**config.mk**
```make
export PLATFORM = asap7
export DESIGN_NAME = boundary_scan_chain_flat
export DESIGN_NICKNAME = d
export VERILOG_FILES = /design/src/rtl/boundary_scan_chain_pkg.sv /design/src/rtl/boundary_scan_chain_if.sv /design/src/rtl/boundary_scan_chain_tap_controller.sv /design/src/rtl/boundary_scan_chain.sv /design/src/flat_wrapper.sv
export SDC_FILE = /design/constraint.sdc
export NUM_CORES = 1
export LEC_CHECK = 0
export BUFFER_PORTS_ARGS = -buffer_cell BUFx2_ASAP7_75t_R
export CAP_MARGIN = 40
export CORE_ASPECT_RATIO = 0.75
export CORE_UTILIZATION = 40
export CORNER = TC
export DETAILED_ROUTE_END_ITERATION = 16
export GPL_TIMING_DRIVEN = 0
export SLEW_MARGIN = 10
export SYNTH_ARGS = -nofsm -noshare
export SYNTH_HDL_FRONTEND = slang
export SYNTH_HIERARCHICAL = 1
export SYNTH_MINIMUM_KEEP_SIZE = 0
export SYNTH_SLANG_ARGS = --single-unit
```
**constraint.sdc**
```tcl
# times in ps, capacitances in fF
create_clock -name clk_i -period 250 [get_ports clk_i]
set_input_delay 50 -clock clk_i [delete_from_list [all_inputs] [get_ports clk_i]]
set_output_delay 50 -clock clk_i [all_outputs]
set_load 10 [all_outputs]
```
**src/rtl/boundary_scan_chain_pkg.sv**
```systemverilog
// Shared TAP state encoding and instruction opcodes for the boundary-scan chain.
package bscan_pkg;

  typedef enum logic [3:0] {
    TLR      = 4'd0,
    RTI      = 4'd1,
    SEL_DR   = 4'd2,
    CAP_DR   = 4'd3,
    SHIFT_DR = 4'd4,
    EXIT1_DR = 4'd5,
    PAUSE_DR = 4'd6,
    EXIT2_DR = 4'd7,
    UPD_DR   = 4'd8,
    SEL_IR   = 4'd9,
    CAP_IR   = 4'd10,
    SHIFT_IR = 4'd11,
    EXIT1_IR = 4'd12,
    PAUSE_IR = 4'd13,
    EXIT2_IR = 4'd14,
    UPD_IR   = 4'd15
  } tap_state_e;

  localparam int unsigned IR_WIDTH_DEF = 2;

  // BYPASS is all ones at whatever IR width is instantiated; slice to fit.
  localparam logic [31:0] OP_EXTEST = 32'd0;
  localparam logic [31:0] OP_SAMPLE = 32'd1;
  localparam logic [31:0] OP_BYPASS = '1;

endpackage

```
**src/rtl/boundary_scan_chain_if.sv**
```systemverilog
// Test-port and core/pin signals of the boundary-scan chain, named from the chain's side.
interface boundary_scan_chain_if #(
  parameter int N_CELLS = 8
);
  logic               tms_i;
  logic               tdi_i;
  logic               tdo_o;
  logic               tdo_en_o;
  logic [N_CELLS-1:0] core_in_i;
  logic [N_CELLS-1:0] pin_out_o;

  modport master (output tms_i, tdi_i, core_in_i, input tdo_o, tdo_en_o, pin_out_o);
  modport slave  (input tms_i, tdi_i, core_in_i, output tdo_o, tdo_en_o, pin_out_o);
endinterface

```
**src/rtl/boundary_scan_chain_tap_controller.sv**
```systemverilog
// 16-state TAP controller; state and action strobes are registered together.
module tap_controller
  import bscan_pkg::*;
(
  input  logic       clk_i,
  input  logic       rst_n_i,
  input  logic       tms_i,
  output tap_state_e state_o,
  output logic       capture_dr_o,
  output logic       shift_dr_o,
  output logic       update_dr_o,
  output logic       capture_ir_o,
  output logic       shift_ir_o,
  output logic       update_ir_o,
  output logic       tlr_o
);

  tap_state_e state_q, state_d;

  always_comb begin
    state_d = state_q;
    unique case (state_q)
      TLR:      state_d = tms_i ? TLR      : RTI;
      RTI:      state_d = tms_i ? SEL_DR   : RTI;
      SEL_DR:   state_d = tms_i ? SEL_IR   : CAP_DR;
      CAP_DR:   state_d = tms_i ? EXIT1_DR : SHIFT_DR;
      SHIFT_DR: state_d = tms_i ? EXIT1_DR : SHIFT_DR;
      EXIT1_DR: state_d = tms_i ? UPD_DR   : PAUSE_DR;
      PAUSE_DR: state_d = tms_i ? EXIT2_DR : PAUSE_DR;
      EXIT2_DR: state_d = tms_i ? UPD_DR   : SHIFT_DR;
      UPD_DR:   state_d = tms_i ? SEL_DR   : RTI;
      SEL_IR:   state_d = tms_i ? TLR      : CAP_IR;
      CAP_IR:   state_d = tms_i ? EXIT1_IR : SHIFT_IR;
      SHIFT_IR: state_d = tms_i ? EXIT1_IR : SHIFT_IR;
      EXIT1_IR: state_d = tms_i ? UPD_IR   : PAUSE_IR;
      PAUSE_IR: state_d = tms_i ? EXIT2_IR : PAUSE_IR;
      EXIT2_IR: state_d = tms_i ? UPD_IR   : SHIFT_IR;
      UPD_IR:   state_d = tms_i ? SEL_DR   : RTI;
      default:  state_d = TLR;
    endcase
  end

  // Strobes are decoded from the next state so they line up with state_q.
  always_ff @(posedge clk_i or negedge rst_n_i) begin
    if (!rst_n_i) begin
      state_q      <= TLR;
      capture_dr_o <= 1'b0;
      shift_dr_o   <= 1'b0;
      update_dr_o  <= 1'b0;
      capture_ir_o <= 1'b0;
      shift_ir_o   <= 1'b0;
      update_ir_o  <= 1'b0;
      tlr_o        <= 1'b1;
    end else begin
      state_q      <= state_d;
      capture_dr_o <= (state_d == CAP_DR);
      shift_dr_o   <= (state_d == SHIFT_DR);
      update_dr_o  <= (state_d == UPD_DR);
      capture_ir_o <= (state_d == CAP_IR);
      shift_ir_o   <= (state_d == SHIFT_IR);
      update_ir_o  <= (state_d == UPD_IR);
      tlr_o        <= (state_d == TLR);
    end
  end

  assign state_o = state_q;

endmodule

```
**src/rtl/boundary_scan_chain.sv**
```systemverilog
// Boundary-scan register with IR, bypass flop and TDO mux, sequenced by an internal TAP.
module boundary_scan_chain
  import bscan_pkg::*;
#(
  parameter int N_CELLS  = 8,
  parameter int IR_WIDTH = IR_WIDTH_DEF
) (
  input  logic                          clk_i,
  input  logic                          rst_n_i,
  boundary_scan_chain_if.slave          bus
);

  localparam logic [IR_WIDTH-1:0] IR_EXTEST  = OP_EXTEST[IR_WIDTH-1:0];
  localparam logic [IR_WIDTH-1:0] IR_SAMPLE  = OP_SAMPLE[IR_WIDTH-1:0];
  localparam logic [IR_WIDTH-1:0] IR_BYPASS  = OP_BYPASS[IR_WIDTH-1:0];
  localparam logic [IR_WIDTH-1:0] IR_CAPTURE = IR_WIDTH'(1);

  tap_state_e tap_state;
  logic capture_dr, shift_dr, update_dr, capture_ir, shift_ir, update_ir, tlr;

  tap_controller u_tap (
    .clk_i        (clk_i),
    .rst_n_i      (rst_n_i),
    .tms_i        (bus.tms_i),
    .state_o      (tap_state),
    .capture_dr_o (capture_dr),
    .shift_dr_o   (shift_dr),
    .update_dr_o  (update_dr),
    .capture_ir_o (capture_ir),
    .shift_ir_o   (shift_ir),
    .update_ir_o  (update_ir),
    .tlr_o        (tlr)
  );

  logic [IR_WIDTH-1:0] ir_sh_q, ir_sh_d, ir_upd_q, ir_upd_d;
  logic [N_CELLS-1:0]  bsr_sh_q, bsr_sh_d, bsr_upd_q, bsr_upd_d;
  logic                byp_q, byp_d;
  logic                bsr_sel, extest;

  assign extest  = (ir_upd_q == IR_EXTEST);
  assign bsr_sel = extest || (ir_upd_q == IR_SAMPLE);

  always_comb begin
    ir_sh_d   = ir_sh_q;
    ir_upd_d  = ir_upd_q;
    bsr_sh_d  = bsr_sh_q;
    bsr_upd_d = bsr_upd_q;
    byp_d     = byp_q;

    if (capture_ir) begin
      ir_sh_d = IR_CAPTURE;
    end else if (shift_ir) begin
      ir_sh_d = ir_sh_q >> 1;
      ir_sh_d[IR_WIDTH-1] = bus.tdi_i;
    end

    if (tlr)            ir_upd_d = IR_BYPASS;
    else if (update_ir) ir_upd_d = ir_sh_q;

    if (capture_dr && bsr_sel) begin
      bsr_sh_d = bus.core_in_i;
    end else if (shift_dr && bsr_sel) begin
      bsr_sh_d = bsr_sh_q >> 1;
      bsr_sh_d[N_CELLS-1] = bus.tdi_i;
    end

    if (update_dr && bsr_sel) bsr_upd_d = bsr_sh_q;

    if (capture_dr && !bsr_sel) byp_d = 1'b0;
    else if (shift_dr)          byp_d = bus.tdi_i;
  end

  always_ff @(posedge clk_i or negedge rst_n_i) begin
    if (!rst_n_i) begin
      ir_sh_q   <= '0;
      ir_upd_q  <= IR_BYPASS;
      bsr_sh_q  <= '0;
      bsr_upd_q <= '0;
      byp_q     <= 1'b0;
    end else begin
      ir_sh_q   <= ir_sh_d;
      ir_upd_q  <= ir_upd_d;
      bsr_sh_q  <= bsr_sh_d;
      bsr_upd_q <= bsr_upd_d;
      byp_q     <= byp_d;
    end
  end

  always_comb begin
    bus.tdo_o = 1'b0;
    if (shift_ir)      bus.tdo_o = ir_sh_q[0];
    else if (shift_dr) bus.tdo_o = bsr_sel ? bsr_sh_q[0] : byp_q;
  end

  assign bus.tdo_en_o  = (tap_state == SHIFT_DR) || (tap_state == SHIFT_IR);
  // Reset forces the IR to BYPASS, so pins fall back to the core asynchronously.
  assign bus.pin_out_o = extest ? bsr_upd_q : bus.core_in_i;

endmodule

```
**src/flat_wrapper.sv**
```systemverilog
// flat-port wrapper written by rule: the top's interface ports become plain ports
module boundary_scan_chain_flat import bscan_pkg::*;
#(
  parameter int N_CELLS  = 8,
  parameter int IR_WIDTH = IR_WIDTH_DEF
)
  (clk_i, rst_n_i, bus_tms_i, bus_tdi_i, bus_core_in_i, bus_tdo_o, bus_tdo_en_o, bus_pin_out_o);
  boundary_scan_chain_if #(.N_CELLS(N_CELLS)) bus_i ();
  input  logic clk_i;
  input  logic rst_n_i;
  input wire logic [$bits(bus_i.tms_i)-1:0] bus_tms_i;
  input wire logic [$bits(bus_i.tdi_i)-1:0] bus_tdi_i;
  input wire logic [$bits(bus_i.core_in_i)-1:0] bus_core_in_i;
  output wire logic [$bits(bus_i.tdo_o)-1:0] bus_tdo_o;
  output wire logic [$bits(bus_i.tdo_en_o)-1:0] bus_tdo_en_o;
  output wire logic [$bits(bus_i.pin_out_o)-1:0] bus_pin_out_o;
  assign bus_i.tms_i = bus_tms_i;
  assign bus_i.tdi_i = bus_tdi_i;
  assign bus_i.core_in_i = bus_core_in_i;
  assign bus_tdo_o = bus_i.tdo_o;
  assign bus_tdo_en_o = bus_i.tdo_en_o;
  assign bus_pin_out_o = bus_i.pin_out_o;
  boundary_scan_chain #(.N_CELLS(N_CELLS), .IR_WIDTH(IR_WIDTH)) u_core (.clk_i(clk_i), .rst_n_i(rst_n_i), .bus(bus_i));
endmodule
```
==> impl_metrics.toml, run 1 <==
[outcome]
status = "finished, violations left"
failed_checks = "setup timing"

[worst_setup_path]
setup.worst_path.end_class = "output pin"
required_ps = 200
crit_path_frequent_cell = "BUFx6f"
critPathTopFamily = "buffers and inverters"
slowest_stage = "DFFASRHQNx1"
slowest_delay_ps = 65
r2r_cells = 5
r2r_slack_ps = 20
critPathKind = "reg -> out"
cp.arrival_ps = 246
crit_buf_inv = 3
crit_chain = "BUFx3, NAND2x2, BUFx6f, NOR2x1, AO21x1, BUFx6f"
critPathLaunchType = "flip-flop"
crit_start = "u_core/ir_upd_q[1]"
critical_path_depth = 6
endpoint = "bus_pin_out_o[2]"
crit_fanout = 6
r2r-end = "u_core/bsr_sh_q[3]"
r2r_start = "u_core/ir_upd_q[1]"

[clock_tree]
cts_root_buf = "BUFx2"
clk_pin_slew_worst_paths_ps = 31
clk_latency_ps = 51
cts.sinks = 32
ctsHoldBuffers = 0
h-tree-depth = 2
clk_path_buf_depth = 2
cts_made_buffers = 5
cts_tree = "done"

[pwr]
ir_drop_mv = 4.930
power.density_nw_per_um2 = 25550
p_leak_nw = 23.95

[detailed_routing]
ant_nets = 0
wl_per_cell_um = 1.569
drtIter0Drc = 65
vias = 1938
via_per_inst = 6.232
drt-total-wl_um = 488
drtPass1Iterations = 3
drc_errors = 0

[floorplanning]
start_util = 0.4191
io-pin-count = 22
rows = 25
dieArea_sq_um = 102.4
core_sq_um = 62.69
die_h_um = 9.019
die_width_um = 11.36

[global_route]
m3_usage = 0.1082
grt_overflow = 0
grt_max_degree = 33
grt_pass1_vias = 1783
top_usage_layer = "M2"
grtUsagem2 = 0.1694
grt.total_usage = 0.06440
use_m4 = 0.02097
grt_pass1_wl_um = 822

[final_layout]
antenna_cells = 0
fillers = 331
drive_gt1_frac = 0.3448
area_growth_pct = 26.86
multi_input_area_sq_um = 11.63
nets = 272
regArea_sq_um = 12.13
fin_area_sq_um = 33.33

[sta]
hold_viol = 0
finalCritPeriodShare = 1.185
finClkSkew_ps = 4.406
final_max_slew_viol_count = 0
rsz0062_at_grt = "true"
relSlewSlack = 0.5214
holdWs_ps = 16.56
fmax_mhz = 3375
fin_crit_ps = 296.3
setup_ws_ps = -46.27
worst_pin_slew_ps = 153.1
finalSetupViolCount = 10
fin_setup_tns_ps = -415.9

[synthesis]
synth_seq_cells = 32
synthesis.area_sq_um = 26.27
synth_area_leaders = "DFFASRHQNx1 46%, NAND2x1 9.0%, AO21x1 7.0%"
synth_commonest_cells = "32 x DFFASRHQNx1, 27 x NAND2x1, 25 x INVx1, 21 x AO21x1"
synth_flop_cell = "DFFASRHQNx1"
synth_cells = 189
synth_top_area_share = 0.4617
avgSynthCellArea_sq_um = 0.1390
yosys.area.top_type = "DFFASRHQNx1"
ys_warn_count = 34
ys_types = 30
seq_area_frac_synth = 0.4617
async_flop_share = 1.000
synth_most_common_cell = "DFFASRHQNx1"

[placed_design]
hpwlAfterDp_um = 334.3
placed_area_sq_um = 30.60
place_congestion = 0.5158
port_buffers = 21

[job]
drv_cap = 0

[min_path]
holdCritPathClass = "in -> async"
==> registers in the layout, indices dropped and copies added (netlist names) <==
register	flops
u_core/bsr_sh_q	8
u_core/bsr_upd_q	8
u_core/byp_q	1
u_core/ir_sh_q	2
u_core/ir_upd_q	2
u_core/u_tap/capture_dr_o	1
u_core/u_tap/capture_ir_o	1
u_core/u_tap/shift_dr_o	1
u_core/u_tap/shift_ir_o	1
u_core/u_tap/state_o	4
u_core/u_tap/tlr_o	1
u_core/u_tap/update_dr_o	1
u_core/u_tap/update_ir_o	1
==> where the power goes <==
| group | internal [mW] | switching (mW) |
|---|---|---|
| Combinational | 0.226 | 0.234 |
| Sequential | 0.240 | 0.0511 |
| Clock | 0.0486 | 0.0521 |
| Total | 0.514 | 0.338 |
==> worst min-delay path by stage <==
stage / startpoint / to / slack, ps / depth (start not counted)
finish: rst_n_i / u_core/bsr_sh_q[3] / 17 / 1
CTS: rst_n_i / u_core/bsr_sh_q[3] / 21 / 1
detailed placement: u_core/bsr_upd_q[0] / u_core/bsr_upd_q[0] / 61 / 1
floorplan: rst_n_i / u_core/ir_upd_q[0] / 23 / 0
global route: rst_n_i / u_core/bsr_sh_q[3] / 21 / 1
global placement: u_core/bsr_upd_q[0] / u_core/bsr_upd_q[0] / 61 / 1
==> final cells by class <==
cell class              count  area share
flip-flops and latches     32      0.3640
multi-input cells         117      0.3491
repair buffers             35      0.1059
inverters                  29     0.04506
well taps                  50     0.04374
tie cells                  32     0.04199
plain buffers               8     0.02668
clock buffers               7     0.02143
clock inverters             1    0.002187
==> routing by layer <==
metal	up-vias	wire (um)
M1	741	-
M2	1068	215
M3	109	215
M4	20	44
M5	0	13
M6	0	0
M7	-	0
==> cell families (layout without fill, tap and decap cells) <==
logic type | Yosys count | after routing | share of synthesized area
buffers and inverters | 38 | 80 | 0.09545
XOR/XNOR | 1 | 1 | 0.006104
flip-flops | 32 | 32 | 0.4617
other | 2 | 32 | 0.003330
AND/OR/NAND/NOR | 66 | 66 | 0.2358
AO/OA/AOI/OAI | 50 | 50 | 0.1976
==> repair_timing <==
action,4_1_cts,5_1_grt
pin swaps,3,2
resized for setup,40,1
gates cloned,1,0
endpoints found under the setup margin,10,11
setup buffers,13,0
==> layout by cell type (no fill, tap or decap) <==
cell type / synthesis / routed
AND2x2: 3 / 3
TIEHIx1: 2 / 32
OR4x1: 9 / 9
AO21x1: 21 / 19
BUFx3: 2 / 13
AO22x1: 1 / 1
BUFx8: 0 / 2
OR3x1: 2 / 2
NAND2x1: 27 / 27
INVx3: 0 / 1
AO21x2: 0 / 2
AO221x1: 2 / 2
INVx1: 25 / 22
AOI21x1: 1 / 1
OAI21x1: 3 / 3
AND2x4: 1 / 1
INVx8: 1 / 1
NOR2x1: 11 / 10
INVx5: 0 / 1
AND3x1: 7 / 7
XNOR2x2: 1 / 1
AND4x1: 2 / 2
AO33x2: 1 / 1
NOR2x2: 1 / 2
OA21x2: 9 / 9
AND5x1: 1 / 1
BUFx6f: 3 / 15
BUFx2: 3 / 20
AO32x1: 1 / 1
INVx2: 3 / 5
DFFASRHQNx1: 32 / 32
OA211x2: 11 / 11
NAND2x2: 2 / 2
==> stage by stage <==
step	cells	total power, mW	utilization	worst slack, ps
global placement	290	0.6987	0.4881	-27.69
floorplan	219	0.6493	-	-0.1303
finish	311	0.8516	0.5316	-46.27
global route	311	0.8818	0.5316	-57.12
detailed placement	290	0.6998	0.4881	-27.64
CTS	312	0.8626	0.5349	-48.83
No activity file was read; power rests on OpenSTA's default activity.
==> run 2: changes to the inputs <==
- CTS_CLUSTER_SIZE: unset -> 10
- SLEW_MARGIN: 10 -> unset
- SYNTH_HIERARCHICAL: 1 -> unset
- SYNTH_MINIMUM_KEEP_SIZE: 0 -> unset
==> run 2 against run 1 <==
Net effect: the flow still finishes with violations (setup timing); largest power group unchanged; first-iteration DRC count is 72% higher; non-clock buffer count is 7 higher; combinational power is 1% higher; clock power is 9% lower; critical path depth is 1 lower; worst hold slack better by 2.1 ps; largest cell class is now multi-input gates; cell count is 3.5% lower; clock skew is 0.27 ps lower; sequential share of layout area is 1.5 points lower; via count is 2.4% lower; clock-buffer cell count is 1 higher.
==> impl_metrics.toml, run 2 <==
[outcome]
status = "finished, violations left"
failed_checks = "setup timing"

[clock_tree]
clk_path_buf_depth = 2
h-tree-depth = 2
clk_latency_ps = 51
cts.sinks = 32
clk_pin_slew_worst_paths_ps = 31
cts_tree = "done"
cts_root_buf = "BUFx2"
cts_made_buffers = 5

[final_layout]
final_cell_mix = "32 x DFFASRHQNx1, 32 x TIEHIx1, 20 x NOR2x1, 20 x BUFx3, 19 x BUFx2"
fillers = 331
fin_area_sq_um = 34.79
nets = 259
antenna_cells = 0
utilization = 0.5244
drive_gt1_frac = 0.3629
area_growth_pct = 28.35

[placed_design]
port_buffers = 21
hpwlAfterDp_um = 347.7
placed_area_sq_um = 31.51
place_congestion = 0.5201

[synthesis]
synth_flop_cell = "DFFASRHQNx1"
synthesis.area_sq_um = 27.10
synth_commonest_cells = "32 x DFFASRHQNx1, 21 x NOR2x1, 15 x AO21x1, 14 x AND3x1, 12 x INVx1"
synth_seq_cells = 32
async_flop_share = 1.000
synth_most_common_cell = "DFFASRHQNx1"
synth_area_leaders = "DFFASRHQNx1 45%, AO31x2 7.7%, NOR2x1 6.8%"
synth_cells = 172
synth_top_area_share = 0.4476
avgSynthCellArea_sq_um = 0.1576
seq_area_frac_synth = 0.4476
yosys.area.top_type = "DFFASRHQNx1"
ys_types = 29
ys_warn_count = 1

[sta]
holdWs_ps = 18.65
finalCritPeriodShare = 1.201
setup_ws_ps = -50.37
worst_pin_slew_ps = 149.9
relSlewSlack = 0.5316
hold_viol = 0
finClkSkew_ps = 4.138
finalSetupViolCount = 10
rsz0062_at_grt = "true"
final_max_slew_viol_count = 0
fmax_mhz = 3329
fin_crit_ps = 300.4

[worst_setup_path]
slowest_delay_ps = 81
cp.arrival_ps = 250
critPathLaunchType = "flip-flop"
critPathTopFamily = "flip-flops"
r2r_slack_ps = 26
critPathKind = "reg -> out"
setup.worst_path.end_class = "output pin"
crit_path_frequent_cell = "BUFx6f"
slowest_stage = "DFFASRHQNx1"
crit_fanout = 6
crit_buf_inv = 2
crit_chain = "NAND2x2, BUFx6f, NOR2x1, AO21x1, BUFx6f"
critical_path_depth = 5
required_ps = 200
r2r_cells = 6

[global_route]
grt_pass1_wl_um = 820
grt_max_degree = 33
grt_overflow = 0
grt_pass1_vias = 1686
grt.total_usage = 0.06088

[detailed_routing]
ant_nets = 0
via_per_inst = 6.307
drt-total-wl_um = 521
drtPass1Iterations = 3
drc_errors = 0
drtIter0Drc = 112
wl_per_cell_um = 1.737
vias = 1892

[pwr]
p_leak_nw = 25.68
power.density_nw_per_um2 = 24870
ir_drop_mv = 5.598
power.total_uw = 865.1

[floorplanning]
dieArea_sq_um = 105.0
core_sq_um = 66.34
io-pin-count = 22
start_util = 0.4086
die_width_um = 11.51
die_h_um = 9.129
rows = 26

[job]
drv_cap = 0

[min_path]
holdCritPathClass = "in -> async"
-- run 2: cell types whose count changed after synthesis, sizes merged, moves of 4 or more --
cell,previous run,this run
NAND2,29,8
INV,29,12
AO31,0,9
NOR2,12,21
AOI22,0,8
OR4,9,1
AND3,7,14
AOI21,1,8
OA211,11,4
AO21,21,15
BUF,9,13
-- run 2: logic make-up after synthesis --
family	share of synthesized area
XOR/XNOR	0.006455
flip-flops	0.4476
other	0.001614
AO/OA/AOI/OAI	0.2840
AND/OR/NAND/NOR	0.1893
buffers and inverters	0.07101
-- run 2: stage by stage --
stage	setup TNS, ps	worst slack, ps	cells
after floorplan	-8.938	-3.500	203
after global placement	-109.8	-22.01	276
after detailed placement	-119.2	-22.23	276
after CTS	-478.2	-51.45	291
after global routing	-557.7	-59.51	300
final	-462.3	-50.37	300
-- run 2: final cells by class --
type,count,area (sq um),area share
multi-input combinational,114,13.12,0.3772
inverter,12,0.5686,0.01635
clock buffer,8,0.6853,0.01970
sequential,32,12.13,0.3487
timing repair buffer,37,3.718,0.1069
tap,52,1.516,0.04359
buffer,13,1.648,0.04736
tie,32,1.400,0.04023
-- run 2: worst paths after layout --
check / from / endpoint
worst max-delay path: u_core.ir_upd_q[1] / bus_pin_out_o[0]
worst min-delay path: rst_n_i / u_core.bsr_upd_q[7]
worst max register to register: u_core.u_tap.state_o[3] / u_core.u_tap.state_o[1]
worst min register to register: u_core.u_tap.capture_ir_o / u_core.ir_sh_q[0]
max in group asynchronous: rst_n_i / u_core.u_tap.tlr_o
min in group clk_i: bus_tdi_i / u_core.byp_q
-- run 2: what timing repair did --
action,4_1_cts,5_1_grt
pin swaps,1,1
resized for setup,39,3
hold buffers,0,0
setup buffers,7,9
setup endpoints to repair,10,10
-- run 2: report_power, final --
group          total [mW]  switching (mW)  internal (mW)
Combinational       0.466           0.236          0.230
Sequential          0.307          0.0644          0.243
Clock              0.0916          0.0502         0.0415
Total               0.865           0.350          0.515
-- run 2: worst register-to-register path: cells and delay by family (launching register included) --
family | cells | stage delay [ps]
buffers and inverters | 3 | 64
AO/OA/AOI/OAI | 2 | 61
AND/OR/NAND/NOR | 1 | 22
flip-flops | 1 | 61
-- run 2: per-layer routing --
| metal | vias to the layer above | GRT usage | wire [um] |
|---|---|---|---|
| M1 | 723 | - | - |
| M5 | 0 | 0.02037 | 18 |
| M6 | 0 | 0 | 0 |
| M7 | - | 0 | 0 |
| M2 | 1065 | 0.1610 | 240 |
| M4 | 22 | 0.02184 | 32 |
| M3 | 82 | 0.09847 | 229 |
==> run 3: changes to the inputs <==
- CTS_BUF_LIST: unset -> BUFx4_ASAP7_75t_R BUFx8_ASAP7_75t_R
==> run 3 against run 2 <==
Net effect: the flow still finishes with violations (setup timing); cell area grew 0.34%; critical path depth is the same; sequential share of layout area shrank 0.12 points; cell count shrank 0.33%; first-iteration DRC count shrank 2.7%; critical path type unchanged; critical endpoint unchanged; largest cell class unchanged.
==> impl_metrics.toml, run 3 (synthesized netlist as in run 2, its figures left out) <==
[pwr]
ir_drop_mv = 5.298
power.total_uw = 882.9
swShare = 0.3945
clkPwrFrac = 0.129
power.density_nw_per_um2 = 25290
intPower_uw = 534.6
p_switching_uw = 348.3
seqPwrFrac = 0.349
comb_power_share = 0.523
p_leak_nw = 25.93

[detailed_routing]
via_per_inst = 6.448
drtPass1Iterations = 4
wl_per_cell_um = 1.732
ant_nets = 0
drtIter0Drc = 109
drt-total-wl_um = 518
drc_errors = 0
vias = 1928

[worst_setup_path]
endpoint = "bus_pin_out_o[0]"
crit_path_frequent_cell = "BUFx6f"
critPathLaunchType = "flip-flop"
cp.arrival_ps = 250
required_ps = 200
r2r_cells = 6
r2r_slack_ps = 29
critPathKind = "reg -> out"
setup.worst_path.end_class = "output pin"
crit_fanout = 6
slowest_delay_ps = 78
crit_start = "u_core.ir_upd_q[1]"
crit_chain = "NAND2x2, BUFx6f, NOR2x1, AO21x1, BUFx6f"
r2r-end = "u_core.u_tap.state_o[1]"
r2r_start = "u_core.u_tap.state_o[3]"
slowest_stage = "DFFASRHQNx1"

[sta]
finalCritPeriodShare = 1.201
hold_viol = 0
fin_crit_ps = 300.1
finalSetupViolCount = 10
worst_pin_slew_ps = 152.1
setup_ws_ps = -50.15
finClkSkew_ps = 2.556
fin_setup_tns_ps = -462.8
relSlewSlack = 0.5245
rsz0062_at_grt = "true"
fmax_mhz = 3332
final_max_slew_viol_count = 0
holdWs_ps = 17.64

[placed_design]
hpwlAfterDp_um = 347.7
place_congestion = 0.5201
port_buffers = 21

[clock_tree]
cts.sinks = 32
cts_root_buf = "BUFx4"
clk_latency_ps = 54
clk_path_buf_depth = 2
h-tree-depth = 2
cts_tree = "done"
cts_made_buffers = 5
clk_pin_slew_worst_paths_ps = 20

[final_layout]
final_cell_mix = "32 x DFFASRHQNx1, 32 x TIEHIx1, 20 x NOR2x1, 19 x BUFx3, 17 x BUFx6f"
area_growth_pct = 28.78
fillers = 327
nets = 258
drive_gt1_frac = 0.3603
antenna_cells = 0

[outcome]
status = "finished, violations left"
failed_checks = "setup timing"

[floorplanning]
die_width_um = 11.51
start_util = 0.4086
rows = 26
core_sq_um = 66.34
io-pin-count = 22
die_h_um = 9.129
dieArea_sq_um = 105.0

[global_route]
grt_overflow = 0
grt_pass1_vias = 1682
grt_pass1_wl_um = 818
grt.total_usage = 0.06068
grt_max_degree = 33

[job]
drv_cap = 0

[min_path]
holdCritPathClass = "in -> async"
[run 3: cell count changes in the layout (fill, tap and decap cells not counted), sizes merged]
cell / before / now
BUF: 58 / 57
[run 3: layout make-up]
cell class	count	area (sq um)	share of cell area
multi-input combinational	114	13.12	0.3759
sequential	32	12.13	0.3475
timing repair buffer	36	3.630	0.1040
buffer	13	1.648	0.04720
tap	52	1.516	0.04344
tie	32	1.400	0.04010
clock buffer	8	0.8894	0.02548
inverter	12	0.5686	0.01629
[run 3: worst min path at each step]
stage,to,from,cells after the start
final,u_core.bsr_upd_q[7],rst_n_i,1
after detailed placement,u_core.ir_sh_q[0],u_core.u_tap.capture_ir_o,1
after CTS,u_core.bsr_upd_q[6],rst_n_i,1
after global placement,u_core.ir_sh_q[0],u_core.u_tap.capture_ir_o,1
after floorplan,u_core.ir_upd_q[0],rst_n_i,0
after global routing,u_core.bsr_upd_q[7],rst_n_i,1
[run 3: power groups by stage]
stage / clock [mW] / sequential [mW] / combinational [mW]
after floorplan: 0 / 0.306 / 0.326
after global placement: 0 / 0.313 / 0.372
after detailed placement: 0 / 0.313 / 0.373
after CTS: 0.115 / 0.309 / 0.425
after global routing: 0.119 / 0.313 / 0.479
final: 0.114 / 0.308 / 0.462
[run 3: routing by layer]
metal / vias up / global-route usage / routed length [um]
M7: - / 0 / 0
M5: 0 / 0.02154 / 17
M2: 1083 / 0.1604 / 230
M1: 721 / - / -
M4: 20 / 0.02184 / 43
M3: 104 / 0.09731 / 226
M6: 0 / 0 / 0
[run 3: critical path, delay by kind of cell (launching register included)]
kind	cells	cell delay, ps
flip-flops	1	78
buffers and inverters	2	50
AND/OR/NAND/NOR	2	40
AO/OA/AOI/OAI	1	27
[run 3: stage by stage]
| step | worst slack (ps) | util | std cells | cell area (sq um) |
|---|---|---|---|---|
| 3_3_place_gp | -22.01 | 0.4749 | 276 | 31.51 |
| 4_1_cts | -51.99 | 0.5141 | 291 | 34.10 |
| 2_1_floorplan | -3.500 | - | 203 | 28.46 |
| 5_1_grt | -58.87 | 0.5262 | 299 | 34.90 |
| 3_5_place_dp | -22.23 | 0.4749 | 276 | 31.51 |
| 6_report | -50.15 | 0.5262 | 299 | 34.90 |
[run 3: timing repair]
action                     CTS  global route
setup endpoints to repair   10            10
gates resized for setup     39             3
hold buffers                 0             0
setup buffers                7             8
pin swaps                    1             1
gates cloned                 0             0
